### src/rtl/demux_feeder.sv
// demux_feeder: buffers a 64-bit valid/ready stream and issues one word per cycle to a 4-lane demux.
// Latency: a word offered to an empty FIFO shows on out_* two cycles later; 1 word/cycle sustained.
// Backpressure: in_ready low when full; the head stalls while its selected lane is not ready.
// Optional feature macro: DEMUX_FEEDER_STATS_EN adds per-lane pop counters on lane_count.
module demux_feeder #(
  parameter int DEPTH           = 8,
  parameter bit RR_MODE_DEFAULT = 1'b0
) (
  input  logic                    clk,
  input  logic                    rst_n,
  input  logic                    flush,
  input  logic                    mode_rr,
  input  logic                    in_valid,
  output logic                    in_ready,
  input  logic [63:0]             in_data,
  input  logic [1:0]              in_dest,
  input  logic [3:0]              lane_ready,
  output logic                    out_valid,
  output logic [1:0]              out_ctrl,
  output logic [63:0]             out_data,
  output logic [$clog2(DEPTH):0]  fifo_level
`ifdef DEMUX_FEEDER_STATS_EN
  ,
  output logic [127:0]            lane_count
`endif
);

  localparam int AW = $clog2(DEPTH);
  localparam int LW = AW + 1;

  // Each entry holds {dest, data}.
  logic [65:0]   mem [DEPTH];
  logic [AW-1:0] wr_ptr;
  logic [AW-1:0] rd_ptr;
  logic [LW-1:0] level;
  logic [1:0]    rr_ptr;
  logic          mode_q;
  logic          alive;
  logic [65:0]   head;
  logic [1:0]    sel_lane;
  logic          push;
  logic          pop;

  // Lane choice for the head word: its own tag, or the round-robin pointer.
  assign head       = mem[rd_ptr];
  assign sel_lane   = mode_q ? rr_ptr : head[65:64];
  // alive keeps in_ready low until the first clock after reset release.
  assign in_ready   = alive && (level < LW'(DEPTH));
  assign push       = in_valid && in_ready && !flush;
  assign pop        = (level != '0) && lane_ready[sel_lane] && !flush;
  assign fifo_level = level;

  // Storage array, written only by an accepted push; contents are don't-care when empty.
  always_ff @(posedge clk) begin
    if (push) begin
      mem[wr_ptr] <= {in_dest, in_data};
    end
  end

  // Pointers and occupancy; flush discards any push or pop of the same cycle.
  always_ff @(posedge clk or negedge rst_n) begin
    if (!rst_n) begin
      wr_ptr <= '0;
      rd_ptr <= '0;
      level  <= '0;
    end else if (flush) begin
      wr_ptr <= '0;
      rd_ptr <= '0;
      level  <= '0;
    end else begin
      if (push) wr_ptr <= wr_ptr + AW'(1);
      if (pop)  rd_ptr <= rd_ptr + AW'(1);
      level <= level + LW'(push) - LW'(pop);
    end
  end

  // Mode bit is registered, so a change steers the pop decision of the following cycle.
  // The RR pointer only advances on pops made in RR mode and never skips a busy lane.
  always_ff @(posedge clk or negedge rst_n) begin
    if (!rst_n) begin
      alive  <= 1'b0;
      mode_q <= RR_MODE_DEFAULT;
      rr_ptr <= 2'd0;
    end else begin
      alive  <= 1'b1;
      mode_q <= mode_rr;
      if (flush) begin
        rr_ptr <= 2'd0;
      end else if (pop && mode_q) begin
        rr_ptr <= rr_ptr + 2'd1;
      end
    end
  end

  // Registered output stage; out_ctrl keeps its last lane when idle.
  always_ff @(posedge clk or negedge rst_n) begin
    if (!rst_n) begin
      out_valid <= 1'b0;
      out_ctrl  <= 2'd0;
      out_data  <= 64'd0;
    end else if (pop) begin
      out_valid <= 1'b1;
      out_ctrl  <= sel_lane;
      out_data  <= head[63:0];
    end else begin
      out_valid <= 1'b0;
      out_data  <= 64'd0;
    end
  end

`ifdef DEMUX_FEEDER_STATS_EN
  // Per-lane pop counters; cleared by reset only so they survive a flush.
  always_ff @(posedge clk or negedge rst_n) begin
    if (!rst_n) begin
      lane_count <= '0;
    end else if (pop) begin
      lane_count[{sel_lane, 5'b0} +: 32] <= lane_count[{sel_lane, 5'b0} +: 32] + 32'd1;
    end
  end
`endif

endmodule

### config.mk
export PLATFORM = ihp-sg13g2
export DESIGN_NAME = demux_feeder
export DESIGN_NICKNAME = d
export VERILOG_FILES = /design/src/rtl/demux_feeder.sv
export SDC_FILE = /design/constraint.sdc
export NUM_CORES = 1
export LEC_CHECK = 0
export BUFFER_PORTS_ARGS = -buffer_cell sg13g2_buf_2
export CAP_MARGIN = 40
export CORE_MARGIN = 17
export CORE_UTILIZATION = 57
export DETAILED_ROUTE_END_ITERATION = 16
export GPL_ROUTABILITY_DRIVEN = 0
export MAX_ROUTING_LAYER = Metal4
export PLACE_DENSITY = 0.88
export SLEW_MARGIN = 20
export SYNTH_ARGS = -nofsm -noshare
export SYNTH_HDL_FRONTEND = slang
export SYNTH_SLANG_ARGS = --single-unit
### constraint.sdc
create_clock -name clk -period 1.8 [get_ports clk]
set_input_delay 0.09 -clock clk [delete_from_list [all_inputs] [get_ports clk]]
set_output_delay 0.09 -clock clk [all_outputs]
set_load 0.005 [all_outputs]
==> results of run 1 <==
==> per-stage QoR <==
step	setup TNS (ns)	std cells	worst slack [ns]	total power [mW]
after CTS	0	2609	0.0165	36.1
after global placement	0	2442	0.0270	24.1
after global routing	-0.00339	2611	-0.00294	37.0
after detailed placement	-0.0661	2442	-0.0233	24.2
final	0	2611	0.0922	36.2
after floorplan	0	2290	0.198	23.5
==> registers in the layout (all words and copies together), names as in the netlist <==
name and cells:
out_data 64, out_ctrl 2, wr_ptr 3, rr_ptr 2, mem 528, out_valid 1
alive 1, rd_ptr 3, mode_q 1, fifo_level 4
==> worst max-delay path, delay by kind of cell, from the launching register on <==
kind,cells,cell delay [ns]
buffers and inverters,2,0.25
flip-flops,1,0.23
AO/OA/AOI/OAI,1,0.10
AND/OR/NAND/NOR,3,0.41
multiplexers,3,0.59
==> synthesized netlist by cell type (all sizes together) <==
cell type	number
a21o	1
a21oi	68
a221oi	1
and2	3
and3	1
and4	1
buf	202
dfrbpq	609
inv	6
mux2	541
mux4	130
nand2	138
nand2b	6
nand3	3
nand3b	1
nand4	2
nor2	20
nor2b	2
nor3	6
nor4	7
o21ai	2
or4	1
tiehi	1
xnor2	7
xor2	3
==> repair_timing <==
| action | CTS | global route |
|---|---|---|
| pin swaps | 0 | 3 |
| setup buffers | 0 | 2 |
| hold buffers | 68 | 0 |
| gates resized for setup | 4 | 14 |
| setup endpoints to repair | 14 | 42 |
| endpoints found under the hold margin | 443 | 0 |
==> area by class of cell <==
class / count / share of cell area
Timing Repair Buffer: 424 / 0.0724
Sequential cell: 609 / 0.500
Clock buffer: 98 / 0.0744
Tie cell: 529 / 0.0643
Clock inverter: 1 / 0.0000911
Multi-Input combinational cell: 944 / 0.289
Inverter: 6 / 0.000547
==> routing by layer <==
metal / up-vias / global-route usage
Metal3: 259 / 0.166
Metal4: 0 / 0.000905
Metal1: 8099 / -
Metal2: 7693 / 0.283
Metal5: - / -
==> power groups by stage <==
stage | Sequential [mW] | Clock (mW) | Combinational [mW]
6_report | 20.4 | 11.9 | 3.95
5_1_grt | 20.5 | 12.4 | 4.19
4_1_cts | 20.4 | 11.9 | 3.89
3_5_place_dp | 20.5 | 0 | 3.74
3_3_place_gp | 20.4 | 0 | 3.67
2_1_floorplan | 20.3 | 0 | 3.21
==> logic make-up (layout without fill, tap and decap cells) <==
kind of cell	count (synthesis)	after routing	synth area share
AND/OR/NAND/NOR	191	191	0.0303
AO/OA/AOI/OAI	72	72	0.0167
other	1	529	0.000147
flip-flops	609	609	0.604
buffers and inverters	208	529	0.0467
XOR/XNOR	10	10	0.00294
multiplexers	671	671	0.299
==> worst paths after layout <==
kind	start	end	slack, ns	cells after the start
setup / recovery	rd_ptr[0]$_DFFE_PN0P_	out_data[3]$_DFF_PN0_	0.09	9
hold / removal	rst_n	out_data[25]$_DFF_PN0_	0.08	1
setup reg to reg	rd_ptr[0]$_DFFE_PN0P_	out_data[3]$_DFF_PN0_	0.09	9
hold reg to reg	mem[7][62]$_DFFE_PP_	mem[7][62]$_DFFE_PP_	0.31	1
max in group asynchronous	rst_n	out_data[5]$_DFF_PN0_	1.15	3
min in group clk	in_valid	wr_ptr[1]$_DFFE_PN0P_	0.20	5
==> impl_metrics.env, run 1 <==
export IMPL_num_rows=77
export IMPL_ys_ff_latch=609
export IMPL_mostFrequentLayoutCells="608 x dfrbpq_1, 541 x mux2_1, 529 x tiehi, 207 x buf_2, 136 x nand2_1"
export IMPL_fin_crit_sh=0.949
export IMPL_antenna_cells=0
export IMPL_drcViolationCount=0
export IMPL_routed_wl_um=90800
export IMPL_cts_root_buf="buf_16"
export IMPL_whs_ns=0.0818
export IMPL_path_common_cell="mux2_1"
export IMPL_critPathKind="flip-flop to flip-flop"
export IMPL_vias_per_cell=6.15
export IMPL_swShare=0.163
export IMPL_dpl_cell_area_um2=54100
export IMPL_wire_per_inst_um=34.8
export IMPL_clkPwrFrac=0.328
export IMPL_top_layer="Metal4"
export IMPL_synth_area_leader_cell="dfrbpq_1"
export IMPL_clkTransAtPathRegs_ns=0.02
export IMPL_status="complete, but fails checks"
export IMPL_drv_cap=0
export IMPL_p_int_mw=30.3
export IMPL_grt_overflow_total=0
export IMPL_die_h_um=328
export IMPL_hp_class="input port to async pin"
export IMPL_vias=16051
export IMPL_area_delta_synth_final_pct=20.9
export IMPL_worstPathRequired_ns=1.99
export IMPL_ant_nets=0
export IMPL_crit_path_end_kind="flip-flop"
export IMPL_setup_worst_path_start_class="flip-flop"
export IMPL_grt_setup_unrepaired="yes"
export IMPL_post_dp_hpwl_um=64500
export IMPL_core_area_um2=85500
export IMPL_numCtsBuffers=94
export IMPL_seq_power_share=0.563
export IMPL_syn_cell_area_um2=49400
export IMPL_cts_sinks=609
export IMPL_clock_path_buffers=3
export IMPL_ioPinCount=147
export IMPL_die_w_um=328
export IMPL_final_core_util=0.698
export IMPL_fmax_mhz=586
export IMPL_drv_slew=0
export IMPL_p_leak_nw=2110
export IMPL_grt_max_degree=17
export IMPL_synth_area_per_cell_um2=28.0
export IMPL_taps=0
export IMPL_drt_iter0_drc=722
export IMPL_ys_seq_area_frac=0.604
export IMPL_peakVddDrop_v=0.00997
export IMPL_fin_crit_ns=1.71
export IMPL_worstPathCellList="mux2_1, mux4_1, mux2_1, and3_2, nor3_2, nand2_2, buf_8, buf_2, a21oi_1"
export IMPL_grt_antenna_before_repair=0
export IMPL_grt_pass1_vias=17778
export IMPL_slowest_delay_ns=0.24
export IMPL_hold_viol_final=0
export IMPL_synthTopCellsByArea="dfrbpq_1 60%, mux2_1 20%, mux4_1 10%"
export IMPL_dr_wl_metal4_um=1610
export IMPL_critical_path_slowest_cell="mux4_1"
export IMPL_wl_metal3_um=38300
export IMPL_setup_viol=0
export IMPL_htreeDepth=4
export IMPL_grt_pass1_wl_um=139000
export IMPL_synth_cell_type_count=32
export IMPL_start_util=0.578
export IMPL_final_cell_area_um2=59700
export IMPL_metal2_length_um=50900
export IMPL_synth_warnings=1
export IMPL_synth_top_area_share=0.604
export IMPL_worstSkewPairLatency_ns=0.32
export IMPL_multi_input_area_um2=17200
export IMPL_violations="fanout limit"
export IMPL_power_density_nw_per_um2=606
export IMPL_slew_limit_headroom=0.828
export IMPL_final_layout_size_suffix_gt1_frac=0.139
export IMPL_seq_area_um2=29800
export IMPL_drv_fanout=1
export IMPL_cts_tree="done"
export IMPL_synth_cells=1762
export IMPL_fin_nets=2683
export IMPL_fin_skew_ns=0.00661
export IMPL_dr_pass1_iters=4
export IMPL_n_fill_cell=3249
export IMPL_critical_path_arrival_ns=1.90
export IMPL_power_frac_comb=0.109
export IMPL_mostFrequentLayoutCell="dfrbpq_1"
export IMPL_port_buffer_count=146
export IMPL_grtUsageTotal=0.151
export IMPL_worstPathMaxFanout=8
export IMPL_worstMarginPinSlew_ns=0.431
export IMPL_design_die_area_um2=108000
export IMPL_switching_power_mw=5.90
Power figures use the tool's default switching activity.
==> run 2, diff against run 1 <==
- ABC_AREA: not set -> 1
- CORE_UTILIZATION: 57 -> 35
- GPL_TIMING_DRIVEN: not set -> 0
- PLACE_DENSITY: 0.88 -> 0.62
==> run 2 against run 1 <==
Sequential power grew 13%; the flow finishes with violations (fanout limit, setup timing); maximum frequency fell by 20%; highest routed layer unchanged; power grew 21%; clock-buffer cell count is the same; largest power group unchanged.
==> impl_metrics.env, run 2 <==
export IMPL_drcViolationCount=0
export IMPL_ioPinCount=147
export IMPL_final_cell_area_um2=62100
export IMPL_synth_cell_type_count=33
export IMPL_p_leak_nw=5130
export IMPL_synth_area_leader_cell="dfrbpq_1"
export IMPL_htreeDepth=4
export IMPL_grt_overflow_total=0
export IMPL_worstPathRequired_ns=1.93
export IMPL_final_layout_size_suffix_gt1_frac=0.153
export IMPL_path_buf_inv=12
export IMPL_area_delta_synth_final_pct=26.9
export IMPL_crit_path_end_kind="flip-flop"
export IMPL_cts_sinks=609
export IMPL_mostFrequentLayoutCells="626 x o21ai_1, 608 x dfrbpq_1, 581 x nand2_1, 529 x tiehi, 278 x buf_2"
export IMPL_dr_wl_metal4_um=10400
export IMPL_wire_per_inst_um=42.4
export IMPL_drv_slew=0
export IMPL_fin_crit_sh=1.19
export IMPL_regMostFlops="mem"
export IMPL_fin_skew_ns=0.0119
export IMPL_power_mw=43.7
export IMPL_hp_class="input port to flip-flop"
export IMPL_grt_setup_unrepaired="yes"
export IMPL_critical_path_slowest_cell="a221oi_1"
export IMPL_synth_warnings=1
export IMPL_post_dp_hpwl_um=121000
export IMPL_grt_max_degree=17
export IMPL_reg2reg_depth=23
export IMPL_synth_most_common_cell="o21ai_1"
export IMPL_yosys_top_cells_count="626 x o21ai_1, 609 x dfrbpq_1, 586 x nand2_1, 157 x inv_1, 108 x buf_1"
export IMPL_stdcell_count=3766
export IMPL_setup_ws_ns=-0.336
export IMPL_worstPathCellList="buf_4, buf_8, inv_8, buf_16, nand2_2, nor2_2, nand2_2, nand3_1, buf_4, nand2_2, nand2b_1, nand3_1, nand2_2, nand2_2, nor2_2, buf_8, inv_8, buf_16, buf_16, buf_16, buf_4, buf_16, a221oi_1"
export IMPL_fin_crit_ns=2.14
export IMPL_setup_viol=66
export IMPL_grt_antenna_before_repair=1
export IMPL_cts_tree="done"
export IMPL_largest_reg_flops=528
export IMPL_status="complete, but fails checks"
export IMPL_worstSetupPathDepth=23
export IMPL_pre_cts_slack_ns=-1.37
export IMPL_slew_limit_headroom=0.774
export IMPL_num_rows=98
export IMPL_die_w_um=408
export IMPL_ys_seq_area_frac=0.609
export IMPL_vias_per_cell=6.41
export IMPL_critical_path_arrival_ns=2.27
export IMPL_critPathKind="flip-flop to flip-flop"
export IMPL_peakVddDrop_v=0.0193
export IMPL_worstSkewPairLatency_ns=0.35
export IMPL_vias=24128
export IMPL_worstPathMaxFanout=8
export IMPL_cts_root_buf="buf_16"
export IMPL_mostFrequentLayoutCell="o21ai_1"
export IMPL_hold_path_cell_count=3
export IMPL_grt_pass1_wl_um=218000
export IMPL_power_density_nw_per_um2=704
export IMPL_core_area_um2=138000
export IMPL_drv_fanout=1
export IMPL_dr_pass1_iters=5
export IMPL_critPathTopFamily="buffers and inverters"
export IMPL_routed_wl_um=160000
export IMPL_worstMarginPinSlew_ns=0.567
export IMPL_slowest_delay_ns=0.22
export IMPL_synth_area_per_cell_um2=18.0
export IMPL_syn_cell_area_um2=49000
export IMPL_whs_ns=0.0654
export IMPL_fin_nets=3837
export IMPL_fmax_mhz=468
export IMPL_synthTopCellsByArea="dfrbpq_1 61%, o21ai_1 12%, nand2_1 8.7%"
export IMPL_grt_pass1_vias=23786
export IMPL_metal2_length_um=72200
export IMPL_synth_cells=2717
export IMPL_wl_metal3_um=77000
export IMPL_design_die_area_um2=166000
export IMPL_port_buffer_count=145
export IMPL_dpl_cell_area_um2=55700
export IMPL_drv_cap=0
export IMPL_synth_top_area_share=0.609
export IMPL_clock_path_buffers=3
export IMPL_grtUsageTotal=0.168
export IMPL_dp_cells=3605
export IMPL_hold_viol_final=0
export IMPL_drt_iter0_drc=1841
export IMPL_top_layer="Metal4"
export IMPL_setup_worst_path_start_class="flip-flop"
export IMPL_clkTransAtPathRegs_ns=0.03
export IMPL_taps=0
export IMPL_start_util=0.354
export IMPL_numCtsBuffers=94
export IMPL_violations="fanout limit, setup timing"
export IMPL_die_h_um=408
export IMPL_ys_ff_latch=609
export IMPL_ys_flop_type="dfrbpq_1"
export IMPL_ant_nets=0
==> run 2: cell count changes in the layout (fill, tap and decap cells not counted), sizes merged, moves of 130 or more <==
cell,delta
buf,+273
inv,+157
mux2,-502
mux4,-130
nand2,+458
o21ai,+624
==> run 2: metrics by stage <==
step	TNS (ns)	utilization
2_1_floorplan	0	-
3_3_place_gp	-18.15	0.391
3_5_place_dp	-193.90	0.402
4_1_cts	-8.21	0.447
5_1_grt	-20.66	0.449
6_report	-12.02	0.449
==> run 2: kinds of logic (layout without fill, tap and decap cells) <==
kind of cell | Yosys count | in the layout | synth area share
AO/OA/AOI/OAI | 869 | 869 | 0.176
AND/OR/NAND/NOR | 816 | 816 | 0.135
flip-flops | 609 | 609 | 0.609
buffers and inverters | 381 | 901 | 0.0643
multiplexers | 39 | 39 | 0.0145
XOR/XNOR | 2 | 2 | 0.000593
other | 1 | 530 | 0.000148
==> run 2: cell type report <==
| class | instances | area (um^2) |
|---|---|---|
| fillers | 8166 | 76200 |
| flip-flops and latches | 609 | 29800 |
| multi-input cells | 1726 | 16000 |
| repair buffers | 424 | 4710 |
| clock buffers | 98 | 4450 |
| tie cells | 529 | 3840 |
| plain buffers | 215 | 2310 |
| inverters | 163 | 949 |
| clock inverters | 1 | 5.44 |
| diodes | 1 | 5.44 |
==> run 2: power breakdown <==
group	switching [mW]	internal (mW)
Sequential	0.845	22.2
Combinational	5.11	3.47
Clock	4.24	7.91
Total	10.2	33.6
==> run 2: layer usage <==
| layer | vias to the layer above | global-route usage |
|---|---|---|
| Metal3 | 1130 | 0.214 |
| Metal4 | 0 | 0.00439 |
| Metal1 | 11331 | - |
| Metal5 | - | - |
| Metal2 | 11667 | 0.276 |
==> run 2: worst min-delay path, stage by stage <==
cell     delay, ns
buf_2         0.06
inv_1         0.14
o21ai_1       0.10
==> run 2: worst paths after layout <==
check	from	endpoint	slack [ns]
min reg2reg	rr_ptr[0]$_DFFE_PN0P_	rr_ptr[0]$_DFFE_PN0P_	0.28
max in group asynchronous	rst_n	out_data[28]$_DFF_PN0_	0.54
min	in_data[40]	mem[6][40]$_DFFE_PP_	0.07
max	rd_ptr[2]$_DFFE_PN0P_	out_data[22]$_DFF_PN0_	-0.34
min in group asynchronous	rst_n	wr_ptr[2]$_DFFE_PN0P_	0.20
max reg2reg	rd_ptr[2]$_DFFE_PN0P_	out_data[22]$_DFF_PN0_	-0.34
==> run 2: what timing repair did <==
item | CTS | global route
setup buffers | 59 | 11
pin swaps | 23 | 16
setup endpoints to repair | 533 | 468
gates resized for setup | 237 | 45
hold buffers | 8 | 2
endpoints found under the hold margin | 20 | 4
==> run 3, diff against run 2 <==
- ABC_AREA: 1 -> not set
- CORE_UTILIZATION: 35 -> 44
- PLACE_DENSITY: 0.62 -> 0.73
==> run 3 against run 2 <==
The flow still finishes with violations (fanout limit, setup timing); first-iteration DRC count decreased by 63%; die area decreased by 18%; combinational power decreased by 49%; global-route usage decreased by 4.0 points; via count decreased by 34%; design area decreased by 0.63%; flip-flop and latch count unchanged; clock-buffer cell count unchanged; sequential share of layout area increased by 0.31 points.
==> impl_metrics.env, run 3 (same netlist as run 1, synthesis figures left out) <==
export IMPL_die_w_um=369
export IMPL_drv_fanout=1
export IMPL_critPathKind="flip-flop to flip-flop"
export IMPL_start_util=0.444
export IMPL_n_fill_cell=5413
export IMPL_vias=15884
export IMPL_grt_overflow_total=0
export IMPL_status="complete, but fails checks"
export IMPL_largest_reg_flops=528
export IMPL_cts_root_buf="buf_16"
export IMPL_fin_nets=2720
export IMPL_vias_per_cell=6.00
export IMPL_num_rows=88
export IMPL_power_density_nw_per_um2=592
export IMPL_worstPathRequired_ns=2.00
export IMPL_worstSkewPairLatency_ns=0.34
export IMPL_crit_path_end_kind="flip-flop"
export IMPL_core_area_um2=111000
export IMPL_mostFrequentLayoutCell="dfrbpq_1"
export IMPL_whs_ns=0.0504
export IMPL_violations="fanout limit, setup timing"
export IMPL_setup_ws_ns=-0.0358
export IMPL_routed_wl_um=97600
export IMPL_die_h_um=369
export IMPL_area_delta_synth_final_pct=25.0
export IMPL_fin_crit_sh=1.02
export IMPL_worstMarginPinSlew_ns=0.466
export IMPL_drt_iter0_drc=684
export IMPL_dr_pass1_iters=5
export IMPL_peakVddDrop_v=0.0149
export IMPL_numCtsBuffers=94
export IMPL_grt_antenna_before_repair=0
export IMPL_drv_cap=0
export IMPL_grt_pass1_vias=17781
export IMPL_setup_worst_path_start_class="flip-flop"
export IMPL_clock_path_buffers=3
export IMPL_grt_pass1_wl_um=144000
export IMPL_fmax_mhz=545
export IMPL_taps=0
export IMPL_dpl_cell_area_um2=54800
export IMPL_final_layout_size_suffix_gt1_frac=0.159
export IMPL_grt_max_degree=17
export IMPL_wire_per_inst_um=36.8
export IMPL_slew_limit_headroom=0.814
export IMPL_critical_path_arrival_ns=2.03
export IMPL_clkTransAtPathRegs_ns=0.02
export IMPL_drv_slew=0
export IMPL_worstPathMaxFanout=8
export IMPL_final_core_util=0.555
export IMPL_ioPinCount=147
export IMPL_port_buffer_count=79
export IMPL_grt_setup_unrepaired="yes"
export IMPL_setup_viol=8
export IMPL_cts_tree="done"
export IMPL_grtUsageTotal=0.128
export IMPL_hp_class="input port to flip-flop"
export IMPL_fin_skew_ns=0.0120
export IMPL_hold_viol_final=0
export IMPL_cts_sinks=609
export IMPL_post_dp_hpwl_um=71200
export IMPL_regMostFlops="mem"
export IMPL_ant_nets=0
export IMPL_mostFrequentLayoutCells="606 x dfrbpq_1, 541 x mux2_1, 529 x tiehi, 173 x buf_1, 138 x buf_2"
export IMPL_design_die_area_um2=136000
export IMPL_drcViolationCount=0
export IMPL_p_leak_nw=3600
export IMPL_fin_crit_ns=1.84
export IMPL_final_cell_area_um2=61700
export IMPL_htreeDepth=4
==> run 3: cell types whose count changed in the layout (fill, tap and decap cells not counted), sizes merged, moves of 36 or more <==
cell,change
nor3,-36
buf,-207
inv,-157
mux4,+130
nand2,-458
a221oi,-102
o21ai,-624
mux2,+502
nor2b,-62
==> run 3: layer usage <==
metal   vias up  GRT usage  routed length [um]
Metal1     8204          -                   -
Metal2     7520      0.224               52700
Metal3      160      0.152               43700
Metal4        0    0.00163                1210
Metal5        -          -                   0
==> run 3: worst max-delay path, cell delays in order, from the launching register on <==
cell and delay [ns]:
dfrbpq_2 0.20, buf_16 0.08, buf_2 0.21, nor3_1 0.09, or4_1 0.19, buf_8 0.09
and3_2 0.11, nor3_2 0.12, nand2_2 0.08, buf_8 0.09, buf_16 0.07, buf_16 0.08
buf_16 0.08, buf_16 0.08, a21oi_2 0.10
==> run 3: worst paths after layout <==
kind                                         start                      end  depth (start not counted)  slack (ns)
min in group asynchronous                    rst_n   out_data[38]$_DFF_PN0_                          2        0.35
hold / removal                         in_data[54]     mem[2][54]$_DFFE_PP_                          2        0.05
setup reg to reg             rd_ptr[0]$_DFFE_PN0P_   out_data[36]$_DFF_PN0_                         14       -0.04
max in group asynchronous                    rst_n    out_data[0]$_DFF_PN0_                          4        0.78
setup / recovery             rd_ptr[0]$_DFFE_PN0P_   out_data[36]$_DFF_PN0_                         14       -0.04
hold reg to reg            out_ctrl[0]$_DFFE_PN0P_  out_ctrl[0]$_DFFE_PN0P_                          1        0.31
==> run 3: layout make-up <==
type | count | area, um^2 | share of cell area
Clock inverter | 1 | 5.44 | 0.0000882
Buffer | 198 | 2420 | 0.0392
Clock buffer | 98 | 4450 | 0.0720
Tie cell | 529 | 3840 | 0.0622
Timing Repair Buffer | 263 | 3730 | 0.0604
Sequential cell | 609 | 29800 | 0.483
Inverter | 6 | 34.5 | 0.000558
Multi-Input combinational cell | 944 | 17400 | 0.282
Antenna cell | 1 | 5.44 | 0.0000882
==> run 3: through the flow <==
step                power [mW]  setup WS (ns)  TNS (ns)  cells
floorplan                 23.5          0.198         0   2290
global placement          24.3         -0.314    -12.28   2369
detailed placement        24.5          -1.06   -259.57   2490
CTS                       36.6        -0.0685    -0.592   2638
global route              37.5         -0.112     -3.05   2648
finish                    36.6        -0.0358   -0.0744   2649
==> run 3: what timing repair did <==
item / CTS / global route
setup buffers: 21 / 8
gates resized for setup: 204 / 58
endpoints found under the setup margin: 552 / 449
hold buffers: 33 / 6
hold endpoints to repair: 174 / 27
pin swaps: 4 / 5
==> run 3: power breakdown <==
| group | internal [mW] | total (mW) | switching [mW] |
|---|---|---|---|
| Clock | 7.90 | 11.9 | 4.01 |
| Combinational | 2.69 | 4.35 | 1.66 |
| Sequential | 19.9 | 20.3 | 0.392 |
